## src/rtl/tag_table_fill_controller_if.sv

```systemverilog
// Bundle between the miss FSM/tag table (master) and the fill controller (slave).
// Carries the allocate/flush handshake and the table write/remove port.
interface tag_table_fill_controller_if #(
   parameter int unsigned BW_TAG        = 22,
   parameter int unsigned BW_CACHE_ADDR = 7
);
   logic                     req_i;
   logic [BW_TAG-1:0]        req_tag_i;
   logic                     flush_i;
   logic                     busy_o;
   logic                     done_o;
   logic [BW_CACHE_ADDR-1:0] done_addr_o;
   logic                     evict_valid_o;
   logic [BW_TAG-1:0]        evict_tag_o;
   logic                     tbl_wren_o;
   logic                     tbl_rmen_o;
   logic [BW_CACHE_ADDR-1:0] tbl_addr_o;
   logic [BW_TAG-1:0]        tbl_tag_write_o;
   logic [BW_TAG-1:0]        tbl_tag_i;

   modport master (
      output req_i, req_tag_i, flush_i, tbl_tag_i,
      input  busy_o, done_o, done_addr_o, evict_valid_o, evict_tag_o,
             tbl_wren_o, tbl_rmen_o, tbl_addr_o, tbl_tag_write_o
   );

   modport slave (
      input  req_i, req_tag_i, flush_i, tbl_tag_i,
      output busy_o, done_o, done_addr_o, evict_valid_o, evict_tag_o,
             tbl_wren_o, tbl_rmen_o, tbl_addr_o, tbl_tag_write_o
   );
endinterface

```

## src/rtl/tag_table_fill_controller.sv

```systemverilog
// Write-side controller for the fully associative tag table: picks a free or
// round-robin victim slot on a miss, reads back the victim tag, and flushes.
module tag_table_fill_controller #(
   parameter int unsigned BW_ADDR_SPACE        = 26,
   parameter int unsigned CACHE_BLOCK_CAPACITY = 128,
   parameter int unsigned WORDS_PER_BLOCK      = 16
) (
   input logic clock_i,
   input logic reset_i,
   tag_table_fill_controller_if.slave bus
);
   localparam int unsigned BW_CACHE_ADDR = $clog2(CACHE_BLOCK_CAPACITY);
   localparam int unsigned BW_TAG        = BW_ADDR_SPACE - $clog2(WORDS_PER_BLOCK);
   localparam logic [BW_CACHE_ADDR-1:0] LAST_SLOT = BW_CACHE_ADDR'(CACHE_BLOCK_CAPACITY - 1);

   typedef enum logic [2:0] {
      S_IDLE, S_ALLOC, S_EVICT, S_WRITE, S_DONE, S_FLUSH
   } state_t;

   state_t                          state_q, state_d;
   logic [CACHE_BLOCK_CAPACITY-1:0] mirror_q, mirror_d;
   logic [BW_CACHE_ADDR-1:0]        rr_ptr_q, rr_ptr_d;
   logic [BW_CACHE_ADDR-1:0]        slot_q, slot_d;
   logic [BW_CACHE_ADDR-1:0]        idx_q, idx_d;
   logic                            evict_q, evict_d;
   logic [BW_TAG-1:0]               cap_tag_q, cap_tag_d;
   logic [BW_TAG-1:0]               req_tag_q, req_tag_d;

   logic                            busy_q, busy_d;
   logic                            done_q, done_d;
   logic [BW_CACHE_ADDR-1:0]        done_addr_q, done_addr_d;
   logic                            evict_valid_q, evict_valid_d;
   logic [BW_TAG-1:0]               evict_tag_q, evict_tag_d;
   logic                            wren_q, wren_d;
   logic                            rmen_q, rmen_d;
   logic [BW_CACHE_ADDR-1:0]        addr_q, addr_d;
   logic [BW_TAG-1:0]               tag_write_q, tag_write_d;

   logic                            free_found;
   logic [BW_CACHE_ADDR-1:0]        free_idx;

   // Lowest-index free slot: scan downward so the last hit is the lowest index.
   always_comb begin
      free_found = 1'b0;
      free_idx   = '0;
      for (int i = int'(CACHE_BLOCK_CAPACITY) - 1; i >= 0; i--) begin
         if (!mirror_q[i]) begin
            free_found = 1'b1;
            free_idx   = BW_CACHE_ADDR'(i);
         end
      end
   end

   always_comb begin
      state_d       = state_q;
      mirror_d      = mirror_q;
      rr_ptr_d      = rr_ptr_q;
      slot_d        = slot_q;
      idx_d         = idx_q;
      evict_d       = evict_q;
      cap_tag_d     = cap_tag_q;
      req_tag_d     = req_tag_q;
      busy_d        = 1'b0;
      done_d        = 1'b0;
      done_addr_d   = '0;
      evict_valid_d = 1'b0;
      evict_tag_d   = '0;
      wren_d        = 1'b0;
      rmen_d        = 1'b0;
      addr_d        = '0;
      tag_write_d   = '0;

      unique case (state_q)
         S_IDLE: begin
            if (bus.flush_i) begin
               state_d = S_FLUSH;
               idx_d   = '0;
            end else if (bus.req_i) begin
               state_d   = S_ALLOC;
               req_tag_d = bus.req_tag_i;
            end
         end
         S_ALLOC: begin
            if (free_found) begin
               slot_d  = free_idx;
               evict_d = 1'b0;
               state_d = S_WRITE;
            end else begin
               slot_d  = rr_ptr_q;
               evict_d = 1'b1;
               state_d = S_EVICT;
            end
         end
         S_EVICT: begin
            cap_tag_d        = bus.tbl_tag_i;
            mirror_d[slot_q] = 1'b0;
            rr_ptr_d         = (rr_ptr_q == LAST_SLOT) ? '0 : rr_ptr_q + BW_CACHE_ADDR'(1);
            state_d          = S_WRITE;
         end
         S_WRITE: begin
            mirror_d[slot_q] = 1'b1;
            state_d          = S_DONE;
         end
         S_DONE: state_d = S_IDLE;
         S_FLUSH: begin
            if (idx_q == LAST_SLOT) begin
               mirror_d = '0;
               rr_ptr_d = '0;
               slot_d   = '0;
               evict_d  = 1'b0;
               state_d  = S_DONE;
            end else begin
               idx_d = idx_q + BW_CACHE_ADDR'(1);
            end
         end
         default: state_d = S_IDLE;
      endcase

      // Outputs are decoded from the next state so they register in step with it.
      busy_d = (state_d != S_IDLE);
      unique case (state_d)
         S_EVICT: begin
            rmen_d = 1'b1;
            addr_d = slot_d;
         end
         S_WRITE: begin
            wren_d      = 1'b1;
            addr_d      = slot_d;
            tag_write_d = req_tag_d;
         end
         S_FLUSH: begin
            rmen_d = 1'b1;
            addr_d = idx_d;
         end
         S_DONE: begin
            done_d        = 1'b1;
            done_addr_d   = slot_d;
            evict_valid_d = evict_d;
            evict_tag_d   = cap_tag_d;
         end
         default: ;
      endcase
   end

   always_ff @(posedge clock_i or posedge reset_i) begin
      if (reset_i) begin
         state_q       <= S_IDLE;
         mirror_q      <= '0;
         rr_ptr_q      <= '0;
         slot_q        <= '0;
         idx_q         <= '0;
         evict_q       <= 1'b0;
         cap_tag_q     <= '0;
         req_tag_q     <= '0;
         busy_q        <= 1'b0;
         done_q        <= 1'b0;
         done_addr_q   <= '0;
         evict_valid_q <= 1'b0;
         evict_tag_q   <= '0;
         wren_q        <= 1'b0;
         rmen_q        <= 1'b0;
         addr_q        <= '0;
         tag_write_q   <= '0;
      end else begin
         state_q       <= state_d;
         mirror_q      <= mirror_d;
         rr_ptr_q      <= rr_ptr_d;
         slot_q        <= slot_d;
         idx_q         <= idx_d;
         evict_q       <= evict_d;
         cap_tag_q     <= cap_tag_d;
         req_tag_q     <= req_tag_d;
         busy_q        <= busy_d;
         done_q        <= done_d;
         done_addr_q   <= done_addr_d;
         evict_valid_q <= evict_valid_d;
         evict_tag_q   <= evict_tag_d;
         wren_q        <= wren_d;
         rmen_q        <= rmen_d;
         addr_q        <= addr_d;
         tag_write_q   <= tag_write_d;
      end
   end

   assign bus.busy_o          = busy_q;
   assign bus.done_o          = done_q;
   assign bus.done_addr_o     = done_addr_q;
   assign bus.evict_valid_o   = evict_valid_q;
   assign bus.evict_tag_o     = evict_tag_q;
   assign bus.tbl_wren_o      = wren_q;
   assign bus.tbl_rmen_o      = rmen_q;
   assign bus.tbl_addr_o      = addr_q;
   assign bus.tbl_tag_write_o = tag_write_q;
endmodule

```

## src/flat_wrapper.sv

```systemverilog
// flat-port wrapper written by rule: the top's interface ports become plain ports
module tag_table_fill_controller_flat 
#(
   parameter int unsigned BW_ADDR_SPACE        = 26,
   parameter int unsigned CACHE_BLOCK_CAPACITY = 128,
   parameter int unsigned WORDS_PER_BLOCK      = 16
)
  (clock_i, reset_i, bus_req_i, bus_req_tag_i, bus_flush_i, bus_tbl_tag_i, bus_busy_o, bus_done_o, bus_done_addr_o, bus_evict_valid_o, bus_evict_tag_o, bus_tbl_wren_o, bus_tbl_rmen_o, bus_tbl_addr_o, bus_tbl_tag_write_o);
  tag_table_fill_controller_if #(.BW_TAG((22)), .BW_CACHE_ADDR((7))) bus_i ();
  input logic clock_i;
  input logic reset_i;
  input wire logic [$bits(bus_i.req_i)-1:0] bus_req_i;
  input wire logic [$bits(bus_i.req_tag_i)-1:0] bus_req_tag_i;
  input wire logic [$bits(bus_i.flush_i)-1:0] bus_flush_i;
  input wire logic [$bits(bus_i.tbl_tag_i)-1:0] bus_tbl_tag_i;
  output wire logic [$bits(bus_i.busy_o)-1:0] bus_busy_o;
  output wire logic [$bits(bus_i.done_o)-1:0] bus_done_o;
  output wire logic [$bits(bus_i.done_addr_o)-1:0] bus_done_addr_o;
  output wire logic [$bits(bus_i.evict_valid_o)-1:0] bus_evict_valid_o;
  output wire logic [$bits(bus_i.evict_tag_o)-1:0] bus_evict_tag_o;
  output wire logic [$bits(bus_i.tbl_wren_o)-1:0] bus_tbl_wren_o;
  output wire logic [$bits(bus_i.tbl_rmen_o)-1:0] bus_tbl_rmen_o;
  output wire logic [$bits(bus_i.tbl_addr_o)-1:0] bus_tbl_addr_o;
  output wire logic [$bits(bus_i.tbl_tag_write_o)-1:0] bus_tbl_tag_write_o;
  assign bus_i.req_i = bus_req_i;
  assign bus_i.req_tag_i = bus_req_tag_i;
  assign bus_i.flush_i = bus_flush_i;
  assign bus_i.tbl_tag_i = bus_tbl_tag_i;
  assign bus_busy_o = bus_i.busy_o;
  assign bus_done_o = bus_i.done_o;
  assign bus_done_addr_o = bus_i.done_addr_o;
  assign bus_evict_valid_o = bus_i.evict_valid_o;
  assign bus_evict_tag_o = bus_i.evict_tag_o;
  assign bus_tbl_wren_o = bus_i.tbl_wren_o;
  assign bus_tbl_rmen_o = bus_i.tbl_rmen_o;
  assign bus_tbl_addr_o = bus_i.tbl_addr_o;
  assign bus_tbl_tag_write_o = bus_i.tbl_tag_write_o;
  tag_table_fill_controller #(.BW_ADDR_SPACE(BW_ADDR_SPACE), .CACHE_BLOCK_CAPACITY(CACHE_BLOCK_CAPACITY), .WORDS_PER_BLOCK(WORDS_PER_BLOCK)) u_core (.clock_i(clock_i), .reset_i(reset_i), .bus(bus_i));
endmodule
```

## config.mk

```make
export PLATFORM = asap7
export DESIGN_NAME = tag_table_fill_controller_flat
export DESIGN_NICKNAME = d
export VERILOG_FILES = /design/src/rtl/tag_table_fill_controller_if.sv /design/src/rtl/tag_table_fill_controller.sv /design/src/flat_wrapper.sv
export SDC_FILE = /design/constraint.sdc
export NUM_CORES = 1
export LEC_CHECK = 0
export BUFFER_PORTS_ARGS = -buffer_cell BUFx2_ASAP7_75t_R
export CAP_MARGIN = 20
export CORE_UTILIZATION = 40
export CORNER = BC
export DETAILED_ROUTE_END_ITERATION = 7
export PLACE_DENSITY = 0.66
export SYNTH_ARGS = -nofsm -noshare
export SYNTH_HDL_FRONTEND = slang
export SYNTH_SLANG_ARGS = --single-unit
```

## constraint.sdc

```tcl
# times in ps, capacitances in fF
create_clock -name clock_i -period 621 [get_ports clock_i]
set_input_delay 124.2 -clock clock_i [delete_from_list [all_inputs] [get_ports clock_i]]
set_output_delay 124.2 -clock clock_i [all_outputs]
set_load 2 [all_outputs]
```

# Word-level counts from Yosys, hierarchy flattened
# Index checks and enable logic that the tools add are counted.
# Widths: inputs -> output; s select.
[word_totals]
elab_cells = 333
register_bits = 260
inputBits = 48
[op_classes]
add_sub_neg = 2
n_lt_le_gt_ge = 2
reduce_logical = 9
bitwise_logic = 3
mux = 289
n_eq_ne = 11
[op_table]
columns = ["cell", "n"]
rows = [
  ["$mux 7", 135],
  ["$pmux 128 s3", 1],
  ["$mux 1", 136],
  ["$mux 22", 6],
  ["$and 128x128->128", 1],
  ["$mux 128", 1],
  ["$not 128->128", 1],
  ["$or 128x128->128", 1],
  ["$pmux 7 s2", 4],
  ["$pmux 3 s5", 1],
  ["$add 7x1->7 const B", 2],
  ["$eq 7x7->1 const B", 2],
  ["$eq 3x2->1 const B", 4],
  ["$eq 3x3->1 const B", 3],
  ["$mux 3", 3],
  ["$lt 7x8->1 const B", 1],
  ["$demux 1 s7", 1],
  ["$ge 7x1->1 const B", 1],
  ["$reduce_bool 3->1", 2],
  ["$reduce_and 2->1", 2],
  ["$reduce_or 2->1", 2],
  ["$eq 3x1->1 const B", 1],
  ["$logic_not 3->1", 1],
  ["$ne 2x1->1 const B", 1],
  ["other kinds (3)", 3],
]

# Depth between registers and ports, before layout
# Gate-level depths: netlist (run 1).
[logic_depth]
depth_word = 133
depth_mapped = 26
mapped_depth_nobuf = 26

# Least setup slack after synthesis (run 1)
# Ideal clock, no wire load.
[synth_timing]
path_kind = "register to register"
start = "reg u_core.mirror_q[125]"
end = "reg u_core.addr_q[0], in the netlist u_core.bus.tbl_addr_o[0]"
path_slack_ps = 61.0
period_less_slack_ps = 560.0
n_path_buf = 0
stages_incl_launch_ff = 27
arrival_time_ps = 545.2
cell_sequence = "DFFASRHQNx1 -> INVx2 -> OA211x2 -> OA211x2 -> OR3x1 -> AO21x1 -> AO21x1 -> AND5x1 -> OA21x2 -> OR5x1 -> OA211x2 -> OR5x1 -> AND3x1 -> OR5x1 -> OA211x2 -> OA21x2 -> OR3x1 -> AO21x1 -> OA211x2 -> OR5x1 -> AND4x1 -> OA21x2 -> OA22x2 -> AND3x1 -> OAI21x1 -> AO21x2 -> AO32x2"
[synth_between]
elab_cells_between_ends = 261
cone_classes = "eq/ne (3); mux (257); reduce/logical (1)"
[synth_lines]
columns = ["element", "line_no", "rtl"]
rows = [
  ["start: declaration", "tag_table_fill_controller.sv:21", "logic [CACHE_BLOCK_CAPACITY-1:0] mirror_q, mirror_d;"],
  ["start signal: assignment", "tag_table_fill_controller.sv:166", "mirror_q <= mirror_d;"],
  ["$mux 7 or $mux 1 (tied branches) (126 in series)", "tag_table_fill_controller.sv:47", "if (!mirror_q[i]) begin"],
  ["$mux 7 *", "tag_table_fill_controller.sv:84", "if (free_found) begin"],
  ["$pmux 7 s2 *", "tag_table_fill_controller.sv:73", "unique case (state_q)"],
  ["via u_core.slot_d[0]", "tag_table_fill_controller.sv:23", "logic [BW_CACHE_ADDR-1:0] slot_q, slot_d;"],
  ["$pmux 7 s2 *", "tag_table_fill_controller.sv:121", "unique case (state_d)"],
  ["via u_core.addr_d[0]", "tag_table_fill_controller.sv:36", "logic [BW_CACHE_ADDR-1:0] addr_q, addr_d;"],
  ["end signal: assignment", "tag_table_fill_controller.sv:180", "addr_q <= addr_d;"],
  ["end: declaration", "tag_table_fill_controller.sv:36", ""],
]
# Mark *: on every way through the listed nets, which the timed path passes. The rest lies on a longest branch.
# A chain may end at the register's enable or synchronous reset.

# Worst setup path after layout (run 1)
# Same ends and word-level chain as after synthesis.

==> results of run 1 <==
metal layers:
layer	track usage (%)	share of wire [%]
M6	0	0
M3	18.9	50
M2	21.6	37
M5	1.31	1.8
M7	0	0
M4	2.44	12
flip-flops by register name, indices dropped and copies added (netlist names), 3 cells and up:
| name | count |
|---|---|
| u_core.mirror_q | 128 |
| u_core.bus.evict_tag_o | 22 |
| u_core.bus.tbl_tag_write_o | 22 |
| u_core.cap_tag_q | 22 |
| u_core.req_tag_q | 22 |
| u_core.bus.done_addr_o | 7 |
| u_core.bus.tbl_addr_o | 7 |
| u_core.idx_q | 7 |
| u_core.rr_ptr_q | 7 |
| u_core.slot_q | 7 |
| u_core.state_q | 3 |
how the worst min path moves through the flow:
stage | end | slack (ps) | cells after the start
floorplan | u_core.evict_q | 36 | 1
global route | u_core.evict_q | 38 | 1
finish | u_core.evict_q | 37 | 1
detailed placement | u_core.evict_q | 37 | 1
CTS | u_core.evict_q | 37 | 1
global placement | u_core.evict_q | 37 | 1
logic make-up (layout without fill, tap and decap cells):
group | after synthesis | after routing
AND/OR/NAND/NOR | 463 | 463
AO/OA/AOI/OAI | 442 | 442
buffers and inverters | 274 | 331
flip-flops | 260 | 260
XOR/XNOR | 2 | 2
other | 1 | 260
per-stage QoR:
stage | hold WS (ps) | instance area [µm²]
floorplan | 35.7 | 212
global placement | 36.9 | 219
detailed placement | 37.2 | 219
CTS | 37.4 | 226
global route | 38.1 | 226
finish | 36.9 | 226
layout make-up:
class | count | area (µm²)
Clock inverter | 4 | 0.350
Sequential cell | 260 | 98.6
Tie cell | 260 | 11.4
Timing Repair Buffer | 120 | 8.95
Tap cell | 164 | 4.78
Inverter | 184 | 8.11
Fill cell | 2479 | 269
Multi-Input combinational cell | 907 | 87.6
Clock buffer | 23 | 6.14
power groups by stage:
stage	Sequential [mW]	Combinational [mW]	Clock, mW
after floorplan	0.689	0.527	0
after global placement	0.701	0.621	0
after detailed placement	0.703	0.624	0
after CTS	0.693	0.626	0.514
after global routing	0.698	0.656	0.529
final	0.692	0.624	0.510
cell usage in the layout (no fill, tap or decap), types with 13 or more instances in the layout:
master / Yosys / layout
AND2x2: 59 / 59
BUFx16f: 0 / 14
NAND2x1: 55 / 55
OA211x2: 58 / 58
OR2x2: 34 / 34
AND3x1: 110 / 109
NOR2x1: 94 / 94
TIEHIx1: 1 / 260
OR3x1: 70 / 70
DFFASRHQNx1: 260 / 260
AO32x1: 13 / 13
BUFx2: 90 / 111
AOI21x1: 79 / 79
AO21x1: 179 / 179
OR4x1: 25 / 25
INVx1: 182 / 181
OA21x2: 78 / 78
critical path: cells and delay by family (launching register included):
family	cells	cell delay, ps
AOI/OAI and AO/OA	15	290
and+or+nand+nor	10	227
DFF	1	50
buffers and inverters	1	7
synth_stat cells, drive strengths merged:
cell type	instances	area [µm²]
DFFASRHQN	260	98.6
INV	184	8.08
AO21	180	15.8
AND3	110	9.62
NOR2	94	8.22
BUF	90	6.56
AOI21	79	9.21
OA21	78	7.96
OR3	70	6.12
AND2	59	5.16
OA211	58	6.77
NAND2	55	4.81
OR2	34	2.97
OR4	25	2.55
AO32	14	1.65
OR5	11	1.28
OAI21	10	1.17
AOI22	9	1.31
OAI22	4	0.583
AND4	3	0.306
AO221	3	0.452
AOI211	3	0.525
OA22	3	0.437
AND5	1	0.117
AO22	1	0.131
NOR3	1	0.160
TIEHI	1	0.0437
XNOR2	1	0.160
XOR2	1	0.160
==> impl_metrics.py, run 1 <==
metrics = {
    "yosys": {
        "synth_compound_area_share_pct": 22.9,
        "synth_adder_area_share_pct": 0,
        "yosys.area_share.simple_pct": 20.6,
        "synth_area_um2": 201,
        "synthXorXnorAreaFrac_pct": 0.160,
        "avgSynthCellArea_um2": 0.139,
        "syn_inst": 1442,
        "ys_warn_count": 1,
        "synth_comb_area_leader": "compound AO/OA/AOI/OAI gates",
        "seq_area_frac_synth_pct": 49.1,
        "ys_ff_latch": 260,
        "post_synth_num_cell_types": 33,
    },
    "status": {
        "status": "completed",
    },
    "setup_path": {
        "path_max_fanout": 3,
        "endpoint": "u_core.bus.tbl_addr_o[0]",
        "cp-start-kind": "register",
        "rr_endpoint": "u_core.bus.tbl_addr_o[0]",
        "slowest_stage": "DFFASRHQNx1",
        "worstSetupStartpoint": "u_core.mirror_q[125]",
        "worstPathRequired_ps": 671,
        "endpoint_kind": "register",
        "r2r_cells": 26,
        "slowest_delay_ps": 50,
        "worst_path_most_repeated_cell": "OA211x2",
        "r2r_start": "u_core.mirror_q[125]",
        "worstPathArrival_ps": 643,
        "r2r_slack_ps": 28,
        "timing_worst_setup_path_type": "reg -> reg",
    },
    "placement": {
        "routabilityCongestion": 0.589,
        "dp.cells": 1895,
        "dpl.hpwl_um": 3130,
        "post-place-ws_ps": 36.9,
        "io_buffers": 110,
    },
    "clock_network": {
        "clkLatencyLatePin_ps": 69,
        "cts_buffers": 16,
        "hold_buffers": 0,
        "cts_root_buffer": "BUFx8",
        "cts-resized-gates": 0,
        "cts_tree": "done",
        "clk_pin_slew_worst_paths_ps": 15,
        "cts_buffer_depth": 3,
        "cts_setup_buffers": 0,
        "htree_num_levels": 1,
        "clock_sinks": 260,
    },
    "layout": {
        "drive_gt1_share_pct": 22.1,
        "final_cells": 1922,
        "fin_util_pct": 45.6,
        "syn2layout_area_growth_pct": 12.5,
        "diodes": 0,
        "nets": 1797,
    },
    "power": {
        "power_density_nw_per_um2": 8080,
        "swShare_pct": 37.2,
        "ir_drop_mv": 4.53,
        "pwr-share-comb_pct": 34.2,
        "p_clk_share_pct": 27.9,
        "fin_total_pwr_mw": 1.83,
        "seqPwrFrac_pct": 37.9,
        "intPower_mw": 1.15,
        "p_leak_nw": 107,
        "netSwitchingPower_uw": 679,
    },
    "global_route": {
        "grt_overflow": 0,
        "grt_use_total_pct": 9.06,
        "grt_pass1_wl_um": 6970,
        "grt_pass1_vias": 13000,
        "grt_max_degree": 79,
    },
    "detailed_routing": {
        "drc_errors": 0,
        "drt-initial-drc-count": 361,
        "firstDrtPassIters": 4,
        "viasPerCell": 7.51,
        "wl_m4_um": 525,
        "antenna_left": 0,
        "wl_m3_um": 2250,
        "wl_m2_um": 1670,
        "vias": 14400,
        "wirelength_um": 4530,
        "wl_per_cell_um": 2.36,
    },
    "sta": {
        "finalCriticalPeriod_ps": 593,
        "fin_tns_setup_ps": 0,
        "finalCritPeriodShare_pct": 95.4,
        "tightest_slew_ps": 213,
        "finalSetupViolations": 0,
        "finClkSkew_ps": 10.3,
        "relSlewSlack_pct": 33.5,
        "fin_ws_ps": 28.4,
        "fmax_ghz": 1.69,
        "hold_violations": 0,
        "grt_setup_unrepaired": "no",
        "drv_slew": 0,
    },
    "floorplan": {
        "die_height_um": 24.4,
        "rows": 82,
        "die_area_um2": 596,
        "num_io_pins": 111,
        "start_util_pct": 40.6,
        "core_um2": 495,
        "die_w_um": 24.4,
    },
    "worst_hold_path": {
        "worstHoldPathType": "reg -> reg",
        "min_from": "u_core.evict_q",
    },
    "run": {
        "cap_viol_max_count": 0,
    },
}
Note: power is estimated with default switching activity, not from simulation.
==> inputs of run 2 (changes only) <==
- PLACE_DENSITY: 0.66 -> not set
- PLACE_DENSITY_LB_ADDON: not set -> 0.25
==> impl_metrics.py, run 2 (synthesized netlist as in run 1, its figures left out) <==
metrics = {
    "power": {
        "p_clk_share_pct": 25.7,
        "ir_drop_mv": 3.86,
        "fin_total_pwr_mw": 1.77,
        "seqPwrFrac_pct": 39.0,
        "netSwitchingPower_uw": 672,
        "intPower_mw": 1.10,
        "p_leak_nw": 106,
        "pwr-share-comb_pct": 35.3,
        "power_density_nw_per_um2": 7890,
        "swShare_pct": 37.9,
    },
    "floorplan": {
        "rows": 82,
        "start_util_pct": 40.6,
        "die_w_um": 24.4,
        "core_um2": 495,
        "num_io_pins": 111,
        "die_area_um2": 596,
        "die_height_um": 24.4,
    },
    "placement": {
        "dpl.hpwl_um": 3170,
        "routabilityCongestion": 0.588,
        "io_buffers": 110,
        "dpl-instance-area_um2": 219,
        "dp.cells": 1893,
    },
    "layout": {
        "drive_gt1_share_pct": 21.8,
        "diodes": 0,
        "fin_util_pct": 45.5,
        "nets": 1795,
        "final_area_um2": 225,
        "nFillCells": 2483,
        "regMostFlops": "u_core.mirror_q",
        "largest_reg_flops": 128,
        "syn2layout_area_growth_pct": 12.1,
        "final_cells": 1917,
        "layout_common_cells": "260 x DFFASRHQNx1, 260 x TIEHIx1, 181 x INVx1, 179 x AO21x1, 111 x BUFx2",
    },
    "clock_network": {
        "clk_pin_slew_worst_paths_ps": 21,
        "clkLatencyLatePin_ps": 67,
        "clock_sinks": 260,
        "htree_num_levels": 1,
        "cts_tree": "done",
        "cts_buffer_depth": 3,
        "cts_root_buffer": "BUFx8",
        "cts_buffers": 15,
        "hold_buffers": 0,
        "cts-resized-gates": 0,
        "cts_setup_buffers": 0,
    },
    "setup_path": {
        "r2r_start": "u_core.mirror_q[125]",
        "r2r_cells": 26,
        "worstSetupStartpoint": "u_core.mirror_q[125]",
        "worstPathArrival_ps": 642,
        "timing_worst_setup_path_type": "reg -> reg",
        "worstPathRequired_ps": 672,
        "endpoint_kind": "register",
        "cp-start-kind": "register",
        "path_max_fanout": 3,
    },
    "sta": {
        "grt_setup_unrepaired": "no",
        "fmax_ghz": 1.69,
        "finalCriticalPeriod_ps": 591,
        "hold_violations": 0,
        "tightest_slew_ps": 184,
        "relSlewSlack_pct": 42.4,
        "finalCritPeriodShare_pct": 95.1,
        "finalSetupViolations": 0,
        "finClkSkew_ps": 9.28,
        "drv_slew": 0,
        "fin_tns_setup_ps": 0,
    },
    "global_route": {
        "grt_pass1_wl_um": 7070,
        "grt_use_total_pct": 9.25,
        "grt_pass1_vias": 12800,
        "grt_max_degree": 116,
        "grt_overflow": 0,
    },
    "worst_hold_path": {
        "worstHoldPathType": "reg -> reg",
        "min_from": "u_core.evict_q",
        "whs_path_depth": 1,
    },
    "status": {
        "status": "completed",
    },
    "detailed_routing": {
        "wirelength_um": 4620,
        "drt-initial-drc-count": 308,
        "firstDrtPassIters": 4,
        "wl_per_cell_um": 2.41,
        "vias": 14500,
        "antenna_left": 0,
        "viasPerCell": 7.55,
        "drc_errors": 0,
    },
    "run": {
        "cap_viol_max_count": 0,
    },
}
-- run 2: changes by cell type in the layout (fill, tap and decap cells not counted) --
cell     previous run  this run
BUFx6f              1         2
INVx5               2         0
BUFx16f            14        13
BUFx8               5         3
INVx4               0         2
BUFx3               9         6
-- run 2: per-stage QoR --
step,hold slack [ps],worst slack [ps]
after floorplan,35.7,1.72
after global placement,37.1,37.3
after detailed placement,37.0,36.3
after CTS,37.2,34.3
after global routing,38.0,17.5
final,37.0,30.4
-- run 2: critical path, stage by stage (launching register included) --
cell	delay, ps
DFFASRHQNx1	50
INVx2	8
OA211x2	25
OA211x2	22
OR3x1	20
AO21x1	16
AO21x1	16
AND5x1	18
OA21x2	17
OR5x1	31
OA211x2	28
OR5x1	32
AND3x1	13
OR5x1	31
OA211x2	26
OA21x2	17
OR3x1	20
AO21x1	15
OA211x2	27
OR5x1	33
AND4x1	14
OA21x2	17
OA22x2	17
AND3x1	14
OAI21x1	10
AO21x2	18
AO32x2	20
-- run 2: cell type report --
| cell class | count | area, µm² | share of cell area (%) |
|---|---|---|---|
| clock inverters | 4 | 0.321 | 0.143 |
| multi-input cells | 907 | 87.6 | 38.9 |
| clock buffers | 19 | 5.15 | 2.29 |
| flip-flops and latches | 260 | 98.6 | 43.8 |
| well taps | 164 | 4.78 | 2.12 |
| tie cells | 260 | 11.4 | 5.05 |
| repair buffers | 119 | 9.16 | 4.07 |
| inverters | 184 | 8.11 | 3.60 |
-- run 2: metal layers --
metal	vias to the layer above	wire, µm	track usage [%]
M7	-	0	0
M6	0	0	0
M5	0	75	1.24
M4	56	497	2.03
M1	5232	-	-
M2	8301	1840	23.8
M3	877	2210	18.3
-- run 2: power by group through the flow --
stage	clock network (mW)	logic (mW)	registers (mW)
final	0.457	0.626	0.692
after global routing	0.478	0.656	0.698
after CTS	0.462	0.626	0.694
after detailed placement	0	0.625	0.704
after global placement	0	0.623	0.702
after floorplan	0	0.527	0.689
-- run 2: path summary, 6_finish.rpt --
path / end / slack, ps
worst max register to register: u_core.bus.tbl_addr_o[0] / 30
worst min register to register: u_core.evict_q / 37
max in group asynchronous: u_core.bus.tbl_tag_write_o[21] / 414
min in group asynchronous: u_core.bus.evict_tag_o[16] / 71
worst max-delay path: u_core.bus.tbl_addr_o[0] / 30
worst min-delay path: u_core.evict_q / 37
==> inputs of run 3 (changes only) <==
- PLACE_DENSITY: not set -> 0.7
- PLACE_DENSITY_LB_ADDON: 0.25 -> not set
- RECOVER_POWER: not set -> 100
==> impl_metrics.py, run 3 (synthesized netlist as in run 1, its figures left out) <==
metrics = {
    "placement": {
        "routabilityCongestion": 0.578,
        "dpl-instance-area_um2": 219,
        "post-place-ws_ps": 37.3,
        "dpl.hpwl_um": 3100,
        "io_buffers": 110,
    },
    "layout": {
        "diodes": 0,
        "nets": 1795,
        "largest_reg_flops": 128,
        "layout_common_cells": "260 x DFFASRHQNx1, 260 x TIEHIx1, 182 x INVx1, 179 x AO21x1, 119 x BUFx2",
        "drive_gt1_share_pct": 21.9,
        "final_area_um2": 225,
        "syn2layout_area_growth_pct": 11.9,
        "regMostFlops": "u_core.mirror_q",
    },
    "setup_path": {
        "r2r_slack_ps": 29,
        "cp-start-kind": "register",
        "worstPathRequired_ps": 670,
        "path_max_fanout": 3,
        "timing_worst_setup_path_type": "reg -> reg",
        "worstPathArrival_ps": 641,
        "endpoint_kind": "register",
        "r2r_cells": 26,
    },
    "clock_network": {
        "cts_root_buffer": "BUFx8",
        "hold_buffers": 0,
        "clock_sinks": 260,
        "cts-resized-gates": 0,
        "htree_num_levels": 1,
        "clkLatencyLatePin_ps": 65,
        "cts_buffer_depth": 3,
        "cts_buffers": 15,
        "cts_tree": "done",
        "clk_pin_slew_worst_paths_ps": 13,
        "cts_setup_buffers": 0,
    },
    "sta": {
        "relSlewSlack_pct": -6.13,
        "tightest_slew_ps": 340,
        "finalSetupViolations": 0,
        "finClkSkew_ps": 6.52,
        "fmax_ghz": 1.69,
        "fin_ws_ps": 29.2,
        "drv_slew": 44,
        "fin_tns_setup_ps": 0,
        "finalCritPeriodShare_pct": 95.3,
        "grt_setup_unrepaired": "no",
        "finalCriticalPeriod_ps": 592,
        "hold_violations": 0,
    },
    "floorplan": {
        "die_area_um2": 596,
        "die_height_um": 24.4,
        "num_io_pins": 111,
        "die_w_um": 24.4,
        "core_um2": 495,
        "start_util_pct": 40.6,
        "rows": 82,
    },
    "detailed_routing": {
        "wl_m4_um": 551,
        "drt-initial-drc-count": 460,
        "antenna_left": 0,
        "vias": 14600,
        "drc_errors": 0,
        "viasPerCell": 7.58,
        "wl_per_cell_um": 2.36,
        "wl_m2_um": 1640,
        "firstDrtPassIters": 4,
        "wl_m3_um": 2250,
        "wirelength_um": 4530,
    },
    "status": {
        "status": "finished, violations left",
        "violations": "max-slew violations",
    },
    "global_route": {
        "grt_pass1_wl_um": 6970,
        "grt_use_total_pct": 9.01,
        "grt_pass1_vias": 13000,
        "grt_max_degree": 85,
        "grt_overflow": 0,
    },
    "worst_hold_path": {
        "worstHoldPathType": "reg -> reg",
        "whs_path_depth": 1,
    },
    "run": {
        "cap_viol_max_count": 0,
    },
    "power": {
        "power_density_nw_per_um2": 7890,
        "ir_drop_mv": 3.97,
        "p_leak_nw": 106,
    },
}
## run 3: metrics by stage
| stage | cells | util (%) | total power, mW | hold slack [ps] |
|---|---|---|---|---|
| CTS | 1918 | 45.4 | 1.78 | 37.4 |
| detailed placement | 1893 | 44.3 | 1.33 | 37.3 |
| global route | 1919 | 45.4 | 1.83 | 38.5 |
| floorplan | 1701 | - | 1.22 | 35.7 |
| global placement | 1893 | 44.3 | 1.32 | 37.0 |
| finish | 1919 | 45.4 | 1.77 | 37.3 |
## run 3: area by class of cell
type / count / area (µm²)
Timing Repair Buffer: 119 / 8.69
Tie cell: 260 / 11.4
Tap cell: 164 / 4.78
Inverter: 184 / 8.08
Clock inverter: 6 / 0.539
Multi-Input combinational cell: 907 / 87.6
Sequential cell: 260 / 98.6
Fill cell: 2429 / 270
Clock buffer: 19 / 5.03
## run 3: power breakdown
part	total (mW)	internal [mW]	switching, mW
sequential	0.692	0.619	0.0736
combinational	0.624	0.247	0.378
clock	0.456	0.232	0.224
total	1.77	1.10	0.675
## run 3: critical path, cell delays in order (launching register included)
cell	delay (ps)
DFFASRHQNx1	50
INVx2	8
OA211x2	26
OA211x2	22
OR3x1	21
AO21x1	16
AO21x1	15
AND5x1	18
OA21x2	17
OR5x1	31
OA211x2	27
OR5x1	32
AND3x1	13
OR5x1	31
OA211x2	26
OA21x2	17
OR3x1	21
AO21x1	15
OA211x2	26
OR5x1	33
AND4x1	15
OA21x2	18
OA22x2	17
AND3x1	14
OAI21x1	9
AO21x2	18
AO32x2	20
## run 3: worst paths after layout
check | start | endpoint
worst max-delay path | u_core.mirror_q[125] | u_core.bus.tbl_addr_o[0]
worst min-delay path | u_core.evict_q | u_core.evict_q
worst max register to register | u_core.mirror_q[125] | u_core.bus.tbl_addr_o[0]
worst min register to register | u_core.evict_q | u_core.evict_q
max in group asynchronous | reset_i | u_core.mirror_q[20]
min in group asynchronous | reset_i | u_core.cap_tag_q[15]
## run 3: layer usage
layer / part of all wire [%] / track usage, %
M5: 1.8 / 1.06
M2: 36 / 21.8
M6: 0 / 0
M7: 0 / 0
M4: 12 / 2.55
M3: 50 / 18.6
